This design was run with a modified .lib file in place of the original IHP SG13G2 PDK's. Gate delays, capacitances and power were changed (see the excerpt below), so these are not the results of the original IHP SG13G2. The PDK's .lef, .gds and wire RC files are unchanged.

$ cat config.mk
export PLATFORM = ihp-sg13g2
export DESIGN_NAME = mips16_main_control
export DESIGN_NICKNAME = d
export VERILOG_FILES = /design/src/rtl/mips16_pkg.sv /design/src/rtl/mips16_main_control.sv
export SDC_FILE = /design/constraint.sdc
export NUM_CORES = 1
export LEC_CHECK = 0
export ABC_CLOCK_PERIOD_IN_PS = 1700
export BUFFER_PORTS_ARGS = -buffer_cell sg13g2_buf_2
export CAP_MARGIN = 20
export CORE_MARGIN = 25
export CORE_UTILIZATION = 30
export CTS_CLUSTER_SIZE = 8
export DETAILED_ROUTE_END_ITERATION = 10
export LIB_FILES = /design/modified/sg13g2_stdcell_typ_1p20V_25C.lib
export SLEW_MARGIN = 10
export SYNTH_ARGS = -nofsm -noshare
export SYNTH_HDL_FRONTEND = slang
export SYNTH_SLANG_ARGS = --single-unit
$ cat constraint.sdc
create_clock -name clock -period 1.7 [get_ports clock]
set_input_delay 0.17 -clock clock [delete_from_list [all_inputs] [get_ports clock]]
set_output_delay 0.17 -clock clock [all_outputs]
set_load 0.1 [all_outputs]
$ cat src/rtl/mips16_pkg.sv
// Shared encodings for the 16-bit MIPS multicycle core.
// States, opcodes, ALU op codes and the control-strobe bundle.
package mips16_pkg;

  typedef enum logic [3:0] {
    ST_FETCH    = 4'd0,
    ST_DECODE   = 4'd1,
    ST_MEMADDR  = 4'd2,
    ST_MEMREAD  = 4'd3,
    ST_MEMWB    = 4'd4,
    ST_MEMWRITE = 4'd5,
    ST_EXEC     = 4'd6,
    ST_RWB      = 4'd7,
    ST_BRANCH   = 4'd8,
    ST_JUMP     = 4'd9
  } state_e;

  localparam logic [3:0] OP_LOAD   = 4'b1000;
  localparam logic [3:0] OP_STORE  = 4'b1001;
  localparam logic [3:0] OP_BRANCH = 4'b1010;
  localparam logic [3:0] OP_JUMP   = 4'b1011;

  localparam logic [1:0] ALU_ADD = 2'b00;
  localparam logic [1:0] ALU_BR  = 2'b01;
  localparam logic [1:0] ALU_R   = 2'b10;

  typedef struct packed {
    logic [1:0] op_alu;
    logic       pc_write;
    logic       pc_write_cond;
    logic [1:0] pc_source;
    logic       iord;
    logic       mem_read;
    logic       mem_write;
    logic       ir_write;
    logic       mem_to_reg;
    logic       reg_dst;
    logic       reg_write;
    logic       alu_src_a;
    logic [1:0] alu_src_b;
  } ctrl_t;

endpackage

$ cat src/rtl/mips16_main_control.sv
// Multicycle main control FSM: sequences fetch/decode/execute/mem/wb,
// stalls on mem_ready and counts retired instructions.
module mips16_main_control
  import mips16_pkg::*;
#(
  parameter int CNT_W = 16
) (
  input  logic             clock,
  input  logic             resetn,
  input  logic [3:0]       Opcode,
  input  logic             mem_ready,
  output logic [3:0]       state,
  output logic [1:0]       OpAlu,
  output logic             PCWrite,
  output logic             PCWriteCond,
  output logic [1:0]       PCSource,
  output logic             IorD,
  output logic             MemRead,
  output logic             MemWrite,
  output logic             IRWrite,
  output logic             MemtoReg,
  output logic             RegDst,
  output logic             RegWrite,
  output logic             ALUSrcA,
  output logic [1:0]       ALUSrcB,
  output logic             illegal_op,
  output logic [CNT_W-1:0] instr_count
);

  state_e             state_q, state_d;
  logic               run_q, run_d;
  logic               illegal_q, illegal_d;
  logic [CNT_W-1:0]   cnt_q, cnt_d;
  logic               retire;
  ctrl_t              c, cg;

  always_comb begin
    c         = '0;
    state_d   = state_q;
    illegal_d = 1'b0;
    retire    = 1'b0;
    run_d     = 1'b1;
    unique case (state_q)
      ST_FETCH: begin
        c.mem_read  = 1'b1;
        c.alu_src_b = 2'b01;
        c.op_alu    = ALU_ADD;
        c.ir_write  = mem_ready;
        c.pc_write  = mem_ready;
        if (mem_ready) state_d = ST_DECODE;
      end
      ST_DECODE: begin
        c.alu_src_b = 2'b10;
        if (!Opcode[3]) begin
          state_d = ST_EXEC;
        end else begin
          unique case (Opcode)
            OP_LOAD,
            OP_STORE:  state_d = ST_MEMADDR;
            OP_BRANCH: state_d = ST_BRANCH;
            OP_JUMP:   state_d = ST_JUMP;
            default: begin
              state_d   = ST_FETCH;
              illegal_d = 1'b1;
            end
          endcase
        end
      end
      ST_MEMADDR: begin
        c.alu_src_a = 1'b1;
        c.alu_src_b = 2'b10;
        state_d = (Opcode == OP_STORE) ?
                  ST_MEMWRITE : ST_MEMREAD;
      end
      ST_MEMREAD: begin
        c.mem_read = 1'b1;
        c.iord     = 1'b1;
        if (mem_ready) state_d = ST_MEMWB;
      end
      ST_MEMWB: begin
        c.reg_write  = 1'b1;
        c.mem_to_reg = 1'b1;
        state_d = ST_FETCH;
        retire  = 1'b1;
      end
      ST_MEMWRITE: begin
        c.mem_write = 1'b1;
        c.iord      = 1'b1;
        if (mem_ready) begin
          state_d = ST_FETCH;
          retire  = 1'b1;
        end
      end
      ST_EXEC: begin
        c.alu_src_a = 1'b1;
        c.op_alu    = ALU_R;
        state_d = ST_RWB;
      end
      ST_RWB: begin
        c.reg_write = 1'b1;
        c.reg_dst   = 1'b1;
        state_d = ST_FETCH;
        retire  = 1'b1;
      end
      ST_BRANCH: begin
        c.alu_src_a     = 1'b1;
        c.op_alu        = ALU_BR;
        c.pc_write_cond = 1'b1;
        c.pc_source     = 2'b01;
        state_d = ST_FETCH;
        retire  = 1'b1;
      end
      ST_JUMP: begin
        c.pc_write  = 1'b1;
        c.pc_source = 2'b10;
        state_d = ST_FETCH;
        retire  = 1'b1;
      end
      default: state_d = ST_FETCH;
    endcase
    // Hold in FETCH until the first edge after reset release.
    if (!run_q) begin
      state_d   = ST_FETCH;
      illegal_d = 1'b0;
      retire    = 1'b0;
    end
    cnt_d = cnt_q + {{(CNT_W-1){1'b0}}, retire};
    cg    = run_q ? c : '0;
  end

  always_ff @(posedge clock or negedge resetn) begin
    if (!resetn) begin
      state_q   <= ST_FETCH;
      run_q     <= 1'b0;
      illegal_q <= 1'b0;
      cnt_q     <= '0;
    end else begin
      state_q   <= state_d;
      run_q     <= run_d;
      illegal_q <= illegal_d;
      cnt_q     <= cnt_d;
    end
  end

  assign state       = state_q;
  assign OpAlu       = cg.op_alu;
  assign PCWrite     = cg.pc_write;
  assign PCWriteCond = cg.pc_write_cond;
  assign PCSource    = cg.pc_source;
  assign IorD        = cg.iord;
  assign MemRead     = cg.mem_read;
  assign MemWrite    = cg.mem_write;
  assign IRWrite     = cg.ir_write;
  assign MemtoReg    = cg.mem_to_reg;
  assign RegDst      = cg.reg_dst;
  assign RegWrite    = cg.reg_write;
  assign ALUSrcA     = cg.alu_src_a;
  assign ALUSrcB     = cg.alu_src_b;
  assign illegal_op  = illegal_q;
  assign instr_count = cnt_q;

endmodule

$ cat ihp-sg13g2_excerpts/config.mk
# Some lines of ihp-sg13g2/config.mk
# The design's config.mk overrides what is set with ?=.
export DONT_USE_CELLS += \
sg13g2_lgcp_1 \
sg13g2_sighold \
sg13g2_slgcp_1 \
sg13g2_dfrbp_2
export IO_PLACER_V ?= Metal2
export IO_PLACER_H ?= Metal3
export MIN_ROUTING_LAYER    ?= Metal2
export MAX_ROUTING_LAYER    ?= Metal5
$ cat ihp-sg13g2_excerpts/tech.lef
# Some lines of ihp-sg13g2/lef/sg13g2_tech.lef
LAYER Metal1
  TYPE ROUTING ;
  DIRECTION HORIZONTAL ;
  PITCH 0.42 ;
  WIDTH 0.16 ;
END Metal1
LAYER Metal2
  TYPE ROUTING ;
  DIRECTION VERTICAL ;
  PITCH 0.48 ;
  WIDTH 0.20 ;
END Metal2
LAYER Metal3
  TYPE ROUTING ;
  DIRECTION HORIZONTAL ;
  PITCH 0.42 ;
  WIDTH 0.20 ;
END Metal3
LAYER Metal4
  TYPE ROUTING ;
  DIRECTION VERTICAL ;
  PITCH 0.48 ;
  WIDTH 0.20 ;
END Metal4
LAYER Metal5
  TYPE ROUTING ;
  DIRECTION HORIZONTAL ;
  PITCH 0.42 ;
  WIDTH 0.20 ;
END Metal5
# Some lines of ihp-sg13g2/lef/sg13g2_stdcell.lef
SITE CoreSite
  CLASS CORE ;
  SIZE 0.48 BY 3.78 ;
END CoreSite
$ cat ihp-sg13g2_excerpts/setRC.tcl
# Some lines of ihp-sg13g2/setRC.tcl
# kohm/um and pF/um, for estimates until the routed wires are extracted.
set_layer_rc -layer Metal2 -resistance 2.53519E-03 -capacitance 1.69121E-04
set_layer_rc -layer Metal3 -resistance 1.54329E-03 -capacitance 1.82832E-04
set_layer_rc -layer Metal4 -resistance 6.31424E-04 -capacitance 1.66454E-04
set_layer_rc -layer Metal5 -resistance 6.84051E-04 -capacitance 8.57431E-05
set_wire_rc -signal -resistance 2.07259E-03 -capacitance 1.73072E-04
set_wire_rc -clock -resistance 2.48603E-03 -capacitance 1.44812E-04
$ cat ihp-sg13g2_excerpts/modified/cells.lib
/* modified .lib: these are not the original PDK's values */
/* Excerpt of the modified library that the flow read. Cells: for some kinds of gate, the type with
   the most total area after synthesis. Some cells of the worst setup path after layout are
   included. Delay tables are given for some arcs of that path, cut to the rows and columns near its
   slews and loads. Further tables are examples, with their first few index points only. Other
   cells, attributes and tables are omitted. */
/* /design/modified/sg13g2_stdcell_typ_1p20V_25C.lib (modified) */
library (sg13g2_stdcell_typ_1p20V_25C) {
  delay_model : table_lookup;
  capacitive_load_unit (1,pf);
  leakage_power_unit : "1pW";
  time_unit : "1ns";
  voltage_unit : "1V";
  nom_voltage : 1.2;
  power_lut_template (POWER_7x7ds1) {
    variable_1 : input_transition_time;
    variable_2 : total_output_net_capacitance;
  }
  lu_table_template (TIMING_DELAY_7x7ds1) {
    variable_1 : input_net_transition;
    variable_2 : total_output_net_capacitance;
  }
  power_lut_template (passive_POWER_7x1ds1) {
    variable_1 : input_transition_time;
  }
  cell (sg13g2_a21oi_1) {
    area : 9.072;
    cell_leakage_power : 141.951;
    pin (Y) {
      direction : "output";
      function : "!((A1*A2)+B1)";
      timing () {
        related_pin : "A1";
        timing_sense : negative_unate;
        timing_type : combinational;
        cell_rise (TIMING_DELAY_7x7ds1) {
          index_1 ("0.0186, 0.0966, 0.174");
          index_2 ("0.001, 0.0234");
          values ( \
            "0.0544158, 0.207295", \
            "0.0842714, 0.244948", \
            "0.100614, 0.276604" \
          );
        }
      }
    }
    pin (A1) {
      direction : "input";
      capacitance : 0.00298378;
    }
    pin (A2) {
      direction : "input";
      capacitance : 0.003019;
    }
    pin (B1) {
      direction : "input";
      capacitance : 0.00284951;
    }
  }
  cell (sg13g2_and2_1) {
    area : 9.072;
    cell_leakage_power : 141.738;
    pin (X) {
      direction : "output";
      function : "(A*B)";
    }
    pin (A) {
      direction : "input";
      capacitance : 0.00269511;
    }
    pin (B) {
      direction : "input";
      capacitance : 0.00268829;
    }
  }
  cell (sg13g2_and2_2) {
    area : 10.8864;
    pin (X) {
      direction : "output";
      function : "(A*B)";
      timing () {
        related_pin : "B";
        timing_sense : positive_unate;
        timing_type : combinational;
        cell_rise (TIMING_DELAY_7x7ds1) {
          index_1 ("0.174, 0.3294, 0.6408");
          index_2 ("0.001, 0.0468");
          values ( \
            "0.234265, 0.364346", \
            "0.294236, 0.430296", \
            "0.381528, 0.529829" \
          );
        }
      }
    }
    pin (A) {
      direction : "input";
      capacitance : 0.00269096;
    }
    pin (B) {
      direction : "input";
      capacitance : 0.00270641;
    }
  }
  cell (sg13g2_buf_4) {
    area : 14.5152;
    cell_leakage_power : 398.078;
    pin (X) {
      direction : "output";
      function : "A";
    }
    pin (A) {
      direction : "input";
      capacitance : 0.00392428;
    }
  }
  cell (sg13g2_buf_8) {
    area : 23.5872;
    pin (X) {
      direction : "output";
      function : "A";
      timing () {
        related_pin : "A";
        timing_sense : positive_unate;
        timing_type : combinational;
        cell_rise (TIMING_DELAY_7x7ds1) {
          index_1 ("0.0186, 0.0966, 0.174");
          index_2 ("0.001, 0.1872");
          values ( \
            "0.104478, 0.24069", \
            "0.175179, 0.31359", \
            "0.221176, 0.363259" \
          );
        }
      }
    }
    pin (A) {
      direction : "input";
      capacitance : 0.00907973;
    }
  }
  cell (sg13g2_dfrbpq_1) {
    area : 48.9888;
    cell_leakage_power : 495.201;
    pin (Q) {
      direction : "output";
      function : "IQ";
    }
    pin (CLK) {
      direction : "input";
      capacitance : 0.00354519;
      internal_power () {
        rise_power (passive_POWER_7x1ds1) {
          index_1 ("0.0186, 0.0966");
          values ( \
            "0.0104945, 0.0101275" \
          );
        }
      }
    }
    pin (D) {
      direction : "input";
      capacitance : 0.00181711;
    }
    pin (RESET_B) {
      direction : "input";
      capacitance : 0.00651092;
    }
    ff (IQ,IQN) {
      clear : "RESET_B'";
      clocked_on : "CLK";
      next_state : "D";
    }
  }
  cell (sg13g2_dfrbpq_2) {
    area : 50.8032;
    pin (Q) {
      direction : "output";
      function : "IQ";
      timing () {
        related_pin : "CLK";
        timing_sense : non_unate;
        timing_type : rising_edge;
        cell_fall (TIMING_DELAY_7x7ds1) {
          index_1 ("0.0186, 0.0966");
          index_2 ("0.001, 0.0468");
          values ( \
            "0.185144, 0.254378", \
            "0.226854, 0.296008" \
          );
        }
      }
    }
    pin (CLK) {
      direction : "input";
      capacitance : 0.0035572;
    }
    pin (D) {
      direction : "input";
      capacitance : 0.0018218;
    }
    pin (RESET_B) {
      direction : "input";
      capacitance : 0.00656732;
    }
    ff (IQ,IQN) {
      clear : "RESET_B'";
      clocked_on : "CLK";
      next_state : "D";
    }
  }
  cell (sg13g2_inv_1) {
    area : 5.4432;
    cell_leakage_power : 69.9336;
    pin (Y) {
      direction : "output";
      function : "!(A)";
      timing () {
        related_pin : "A";
        timing_sense : negative_unate;
        timing_type : combinational;
        cell_rise (TIMING_DELAY_7x7ds1) {
          index_1 ("0.0186, 0.0966");
          index_2 ("0.001, 0.0234");
          values ( \
            "0.0341374, 0.140929", \
            "0.0661234, 0.211449" \
          );
        }
      }
    }
    pin (A) {
      direction : "input";
      capacitance : 0.00312552;
    }
  }
  cell (sg13g2_mux2_1) {
    area : 18.144;
    cell_leakage_power : 206.925;
    pin (X) {
      direction : "output";
      function : "(!S*A0)+(S*A1)";
      timing () {
        related_pin : "A0";
        timing_sense : positive_unate;
        timing_type : combinational;
        cell_rise (TIMING_DELAY_7x7ds1) {
          index_1 ("0.0186, 0.0966");
          index_2 ("0.001, 0.0234");
          values ( \
            "0.141528, 0.268037", \
            "0.205147, 0.332252" \
          );
        }
      }
    }
    pin (A0) {
      direction : "input";
      capacitance : 0.00314202;
    }
    pin (A1) {
      direction : "input";
      capacitance : 0.00325961;
    }
    pin (S) {
      direction : "input";
      capacitance : 0.00570685;
    }
  }
  cell (sg13g2_nand2b_1) {
    area : 9.072;
    cell_leakage_power : 174.92;
    pin (Y) {
      direction : "output";
      function : "!(!A_N*B)";
      timing () {
        related_pin : "A_N";
        timing_sense : positive_unate;
        timing_type : combinational;
        cell_rise (TIMING_DELAY_7x7ds1) {
          index_1 ("0.0186, 0.0966");
          index_2 ("0.001, 0.0234, 0.039");
          values ( \
            "0.0796975, 0.179871, 0.246459", \
            "0.130725, 0.231772, 0.298645" \
          );
        }
      }
    }
    pin (A_N) {
      direction : "input";
      capacitance : 0.00269062;
    }
    pin (B) {
      direction : "input";
      capacitance : 0.00363044;
    }
  }
  cell (sg13g2_nor2_1) {
    area : 7.2576;
    cell_leakage_power : 74.6312;
    pin (Y) {
      direction : "output";
      function : "!(A+B)";
      internal_power () {
        related_pin : "B";
        rise_power (POWER_7x7ds1) {
          index_1 ("0.0186, 0.0966");
          index_2 ("0.001, 0.0234");
          values ( \
            "0.00163174, 0.00193694", \
            "0.00157081, 0.00175191" \
          );
        }
      }
    }
    pin (A) {
      direction : "input";
      capacitance : 0.00462183;
    }
    pin (B) {
      direction : "input";
      capacitance : 0.00443697;
    }
  }
  cell (sg13g2_nor3_2) {
    area : 16.3296;
    pin (Y) {
      direction : "output";
      function : "!(A+B+C)";
      timing () {
        related_pin : "C";
        timing_sense : negative_unate;
        timing_type : combinational;
        cell_rise (TIMING_DELAY_7x7ds1) {
          index_1 ("0.0186, 0.0966");
          index_2 ("0.001, 0.0468, 0.078");
          values ( \
            "0.0805583, 0.441135, 0.679921", \
            "0.120978, 0.49214, 0.732173" \
          );
        }
      }
    }
    pin (A) {
      direction : "input";
      capacitance : 0.00875473;
    }
    pin (B) {
      direction : "input";
      capacitance : 0.00874274;
    }
    pin (C) {
      direction : "input";
      capacitance : 0.00846921;
    }
  }
  cell (sg13g2_o21ai_1) {
    area : 9.072;
    cell_leakage_power : 154.501;
    pin (Y) {
      direction : "output";
      function : "!((A1+A2)*B1)";
      timing () {
        related_pin : "A1";
        timing_sense : negative_unate;
        timing_type : combinational;
        cell_rise (TIMING_DELAY_7x7ds1) {
          index_1 ("0.0186, 0.0966, 0.174");
          index_2 ("0.001, 0.0234");
          values ( \
            "0.0868939, 0.290715", \
            "0.123953, 0.332842", \
            "0.148049, 0.368895" \
          );
        }
      }
    }
    pin (A1) {
      direction : "input";
      capacitance : 0.00445045;
    }
    pin (A2) {
      direction : "input";
      capacitance : 0.00440959;
    }
    pin (B1) {
      direction : "input";
      capacitance : 0.00423671;
    }
  }
  cell (sg13g2_or2_1) {
    area : 9.072;
    cell_leakage_power : 129.831;
    pin (X) {
      direction : "output";
      function : "(A+B)";
    }
    pin (A) {
      direction : "input";
      capacitance : 0.00357969;
    }
    pin (B) {
      direction : "input";
      capacitance : 0.00333082;
    }
  }
  cell (sg13g2_or2_2) {
    area : 10.8864;
    pin (X) {
      direction : "output";
      function : "(A+B)";
      timing () {
        related_pin : "B";
        timing_sense : positive_unate;
        timing_type : combinational;
        cell_rise (TIMING_DELAY_7x7ds1) {
          index_1 ("0.0186, 0.0966, 0.174");
          index_2 ("0.001, 0.0468");
          values ( \
            "0.119076, 0.25422", \
            "0.194359, 0.3314", \
            "0.244091, 0.385153" \
          );
        }
      }
    }
    pin (A) {
      direction : "input";
      capacitance : 0.00356133;
    }
    pin (B) {
      direction : "input";
      capacitance : 0.00331126;
    }
  }
  cell (sg13g2_tiehi) {
    area : 7.2576;
    cell_leakage_power : 65.6147;
    pin (L_HI) {
      direction : "output";
      function : "1";
    }
  }
  cell (sg13g2_xor2_1) {
    area : 14.5152;
    cell_leakage_power : 157.094;
    pin (X) {
      direction : "output";
      function : "(A^B)";
      timing () {
        related_pin : "A";
        timing_sense : non_unate;
        timing_type : combinational;
        cell_rise (TIMING_DELAY_7x7ds1) {
          index_1 ("0.0186, 0.0966");
          index_2 ("0.001, 0.0234");
          values ( \
            "0.0980728, 0.318414", \
            "0.145857, 0.373691" \
          );
        }
      }
      internal_power () {
        related_pin : "B";
        rise_power (POWER_7x7ds1) {
          index_1 ("0.0186, 0.0966");
          index_2 ("0.001, 0.0234");
          values ( \
            "0.00801527, 0.00754299", \
            "0.00722923, 0.00716661" \
          );
        }
      }
    }
    pin (A) {
      direction : "input";
      capacitance : 0.00764121;
    }
    pin (B) {
      direction : "input";
      capacitance : 0.00683036;
    }
  }
}
# results with the modified .lib
* After elaboration in Yosys (flattened, before gate mapping)
Index checks and enable logic that the tools add are counted.
Word-level totals: bits in registers 22, input bits 7, word-level logic and storage cells 60
Cells by class: add/sub/neg operators 1, reduce and logical (&&, ||, !) cells 10, muxes and demuxes 29, equal/unequal tests 16
Operators with widths (count):
- $eq 4x4->1 const B | 6
- $pmux 4 s6 | 1
- $mux 4 | 5
- $add 16x1->16 | 1
- $eq 4x3->1 const B | 4
- $mux 16 | 1
- $mux 1 | 15
- $pmux 2 s2 | 3
- $pmux 4 s3 | 1
- $reduce_or 2->1 | 5
- $ne 3x3->1 const B | 3
- $eq 4x2->1 const B | 2
- $reduce_or 4->1 | 2
- $eq 4x1->1 const B | 1
- $logic_not 4->1 | 1
- $pmux 1 s2 | 2
- $mux 3 | 1
- $reduce_and 3->1 | 1
- $reduce_or 3->1 | 1

* Logic depth before layout (Yosys ltp)
depth in word-level cells 6, mapped depth 7, depth with buffers taken out 5

* Worst setup path after synthesis
No wires, ideal clock.
path kind register to output, from register state_q[3] (netlist: state[3]), to output PCWrite, data arrival time 4.664 ns, cell stages (with the launch flop) 5, path buffers 0, path slack -3.134 ns, data required time 1.530 ns, path through dfrbpq_1 nand2b_1 nor3_1 and2_1 or2_1
Between the ends: cells in the longest elaborated chain, start to end 3
Ends and longest elaborated chain:
- from (decl) | line mips16_main_control.sv:30 | state_e state_q, state_d;
- from (signal assigned) | line mips16_main_control.sv:138 | state_q <= state_d;
- $eq 4x4->1 or $logic_not 4->1 (tied branches) | line mips16_main_control.sv:43 | unique case (state_q)
- $pmux 1 s2 * | line mips16_main_control.sv:43
- $mux 16 * | line mips16_main_control.sv:128 | cg = run_q ? c : '0;
- to (decl) | line mips16_main_control.sv:14 | output logic PCWrite,
Mark *: on every way between the ends. The rest lies on a longest branch, timed or not.

* Worst setup path after layout
from register state_q[0] (netlist: state[0]), to output PCWrite
Same word-level chain as after synthesis.

* Use of the excerpt's cells after synthesis
Instances and area:
- dfrbpq_1 | count 22, total area 1077.8 um^2
- nor2_1 | count 22, total area 159.7 um^2
- xor2_1 | count 10, total area 145.2 um^2
- o21ai_1 | count 8, total area 72.6 um^2
- inv_1 | count 13, total area 70.8 um^2
- a21oi_1 | count 7, total area 63.5 um^2
- nand2b_1 | count 7, total area 63.5 um^2
- or2_1 | count 4, total area 36.3 um^2
- buf_4 | count 2, total area 29.0 um^2
- and2_1 | count 3, total area 27.2 um^2
- buf_8 | count 1, total area 23.6 um^2
- mux2_1 | count 1, total area 18.1 um^2
- nor3_2 | count 1, total area 16.3 um^2
- tiehi | count 1, total area 7.3 um^2
- other types (14) | count 44, total area 486.2 um^2
- all cells | count 146, total area 2297.0 um^2

* Slew, load and delay along the final worst setup path
Loads are pin plus wire capacitance. Wire resistance can move a delay away from a plain table lookup.
Start of the path: path kind register to output, launch clock arrival 0.3924 ns
Arc by arc:
- dfrbpq_2 | timing arc CLK -> Q, edges rise -> fall, wire delay to the input 0.0000 ns, slew at the input 0.0853 ns, fanout 5, load 0.0333 pF, arc delay 0.2694 ns
- or2_2 | timing arc B -> X, edges fall -> fall, wire delay to the input 0.0002 ns, slew at the input 0.0703 ns, fanout 3, load 0.0151 pF, arc delay 0.3062 ns
- nor3_2 | timing arc C -> Y, edges fall -> rise, wire delay to the input 0.0001 ns, slew at the input 0.0942 ns, fanout 2, load 0.0131 pF, arc delay 0.2176 ns
- and2_2 | timing arc B -> X, edges rise -> rise, wire delay to the input 0.0002 ns, slew at the input 0.2122 ns, fanout 2, load 0.0098 pF, arc delay 0.2743 ns
- or2_2 | timing arc B -> X, edges rise -> rise, wire delay to the input 0.0001 ns, slew at the input 0.0686 ns, fanout 1, load 0.0128 pF, arc delay 0.2023 ns
- buf_8 | timing arc A -> X, edges rise -> rise, wire delay to the input 0.0001 ns, slew at the input 0.0794 ns, fanout 1, load 0.1046 pF, arc delay 0.2354 ns
End of the path: data arrival time 1.8999 ns, data required time 1.5300 ns, path slack -0.3699 ns

# results with the modified .lib
==> metrics.md <==
| Metric | Value |
|---|---|
| Cells after Synth | `146` |
| Hold Path Stages | `2` |
| Hold slack | `63.9 ps` |
| Most area-hungry cell type in the Yosys netlist | `dfrbpq_1` |
| Max_cap viols | `0` |
| Worst R2R End | `instr_count[12]` |
| Clock power frac | `17.9%` |
| Crit path DAT | `1900 ps` |
| Synth Net Count | `153` |
| Hold path start | `Opcode[2]` |
| Crit end category | `output pin` |
| Fin area | `0.00389 sq mm` |
| RSZ-0062 raised after global routing | `yes` |
| Antenna violations before repair | `0` |
| Clk slew on worst S/H paths | `90 ps` |
| Hold_buf cts | `0` |
| Min-delay worst type | `input pin to flop` |
| Share of the synthesized area in the top cell type | `46.9%` |
| Post-synthesis cell type count | `28` |
| Sequence of cells on the critical path | `or2_2 > nor3_2 > and2_2 > or2_2 > buf_8` |
| CP dominant cell by count | `or2_2` |
| Internal power | `1.09 mW` |
| H-tree depth | `2` |
| CTS tree | `built` |
| Synth area leaders | `dfrbpq_1 47%, nor2_1 7.0%, xor2_1 6.3%, nor3_1 4.7%, xnor2_1 4.4%` |
| CP peak stage delay | `310 ps` |
| #FFs+latches synth | `22` |
| DRT Metal2 WL | `3270 um` |
| Yosys warns | `1` |
| Placed standard-cell area | `0.00320 sq mm` |
| Critical path's slowest cell | `or2_2` |
| # rows | `22` |
| VDD IR-drop max | `4540 uV` |
| Clock Latency Late Sink | `400 ps` |
| Reg-to-Reg Start | `state[2]` |
| Failing checks | `negative setup slack` |
| Worst Path Max Fanout | `5` |
| Final Cycle Share | `122%` |
| Worst-case clock buffer depth | `2` |
| Die X | `138 um` |
| Status | `finished, violations left` |
| Mapped cell area | `0.00230 sq mm` |
| Sequential cell area fraction in the yosys report | `46.9%` |
| Initial Util | `31.8%` |
| CP required | `1530 ps` |
| Layout area overhead | `69.4%` |
| Metal4 routed WL | `51 um` |
| Final hold vios | `0` |
| Layout cell share with drive strength beyond 1 | `51.4%` |
| Final ANT Viol Nets | `0` |
| Height of the die | `138 um` |
| Wire per inst | `22.8 um` |
| CP startpoint kind | `flop` |
| Routed WL | `5760 um` |
| Cell Pwr Density | `416 mW/mm^2` |
| Largest net degree at the start of global routing | `9` |
| Average size of a mapped cell | `15.7 sq um` |
| Final Max Tran Viols | `0` |
| Reg power frac | `44.6%` |
| CP Class | `flop to output pin` |
| Final worst clock skew | `6.13 ps` |
| CTS buffer count | `5` |
| Top-Level Pins | `44` |
| Reg2reg setup slack | `-220 ps` |
| DR vias/cell | `4.95` |
| Hold Path End | `state[3]` |
| Drt initial violations | `44` |
| Crit path max-delay family | `simple AND/OR/NAND/NOR gates` |
| Sinks on Clock Net | `22` |
| Worst Setup Slack, final | `-370 ps` |
| Vias in the first global route | `1373` |
| CP bufs+invs | `1` |
| Sw Ratio | `32.7%` |
| Logic pwr share | `37.5%` |
| Num tapcells | `0` |
| Remaining DRCs | `0` |
| Metal3 Routed Length | `2440 um` |
| Core area | `0.00722 sq mm` |
| Dpl ws | `-133 ps` |
| Vias | `1252` |
| RD Place Congestion | `0.486` |
| Nets | `260` |
| Ant. Diodes | `0` |
| Port bufs | `43` |
| First-pass GRT wire length | `9000 um` |
| GRT Util Overall | `4.13%` |
| Worst rel slew slack | `83.3%` |
| Tightest Pin Transition | `418 ps` |
| Initial DRT Pass Iterations | `4` |
| Lkg Pwr | `269 nW` |
| Most frequent cells in the layout | `43 x buf_1, 37 x buf_2, 18 x buf_8` |
| Pins over their fanout limit | `0` |
| Final HPWL from detailed placement | `4460 um` |
| Clock Tree Root | `buf_4` |
| Min cycle time layout | `2070 ps` |
| Most common cell after layout, fill and taps aside | `buf_1` |
| R2r worst-path depth | `7` |
| Final setup violation count | `32` |
| Die area | `0.0189 sq mm` |
| Setup TNS | `-6480 ps` |
| Achievable frequency | `483 MHz` |
| Overflow after GRT | `0` |
| Psw | `0.530 mW` |
==> logic make-up after synthesis <==
family	after synthesis	share of synthesized area (%)
AO/OA/AOI/OAI	17	7.03
XOR/XNOR	17	10.7
buffers and inverters	20	6.71
flip-flops	22	46.9
multiplexers	1	0.790
other	1	0.316
AND/OR/NAND/NOR	68	27.5
==> how the worst max path moves through the flow <==
stage              from  depth (start not counted)  slack (ps)         endpoint
2_1_floorplan  state[3]                          4       -1670          PCWrite
3_3_place_gp   state[1]                          5         -70          PCWrite
3_5_place_dp   state[1]                          6        -130  instr_count[12]
4_1_cts        state[0]                          5        -380          PCWrite
5_1_grt        state[0]                          5        -510          PCWrite
6_report       state[0]                          5        -370          PCWrite
==> flip-flops by register name, indices dropped and copies added (netlist names) <==
register / cells
illegal_op: 1
state: 4
instr_count: 16
run_q: 1
==> repair_timing <==
| action | in CTS | in global routing |
|---|---|---|
| pin swaps | 14 | 9 |
| gates resized for setup | 49 | 13 |
| setup buffers | 15 | 7 |
| endpoints found under the setup margin | 26 | 35 |
==> cell usage after synthesis, drive strengths merged <==
cell and count:
a21oi 7, a221oi 1, a22oi 1, and2 3
and3 1, buf 7, dfrbpq 22, inv 13
mux2 1, nand2 6, nand2b 7, nand3 4
nand3b 3, nand4 1, nor2 22, nor2b 1
nor3 13, nor4 3, o21ai 8, or2 4
tiehi 1, xnor2 7, xor2 10
==> cell type report <==
cell class                      instances  area, sq um
Timing Repair Buffer                  107         1360
Multi-Input combinational cell        103         1230
Sequential cell                        22         1100
Tie cell                                1         7.26
Inverter                               13         98.0
Fill cell                             424         3330
Clock buffer                            7          102
==> worst reg2reg max path, stage delays in order (launching register included) <==
cell      delay [ps]
dfrbpq_2         270
buf_8            180
nor2_2           120
and2_2           240
o21ai_1          170
buf_8            270
nor4_2           240
xor2_1           280
==> per-layer routing <==
metal / GRT usage (%) / share of wire [%]
Metal5: 0 / 0
Metal4: 0 / 0.89
Metal3: 6.39 / 42
Metal2: 10.6 / 57
==> power groups by stage <==
stage	clock network [mW]	registers, mW	logic, mW
finish	0.291	0.722	0.608
detailed placement	0	0.740	0.507
floorplan	0	0.899	0.233
CTS	0.301	0.722	0.580
global route	0.325	0.722	0.642
global placement	0	0.738	0.505
==> metrics by stage <==
stage	util, %	std cells	power, mW
4_1_cts	51.7	248	1.60
2_1_floorplan	-	146	1.13
6_report	53.9	253	1.62
5_1_grt	53.9	253	1.69
3_5_place_dp	44.3	226	1.25
3_3_place_gp	44.3	226	1.24
Power figures use the tool's default switching activity.
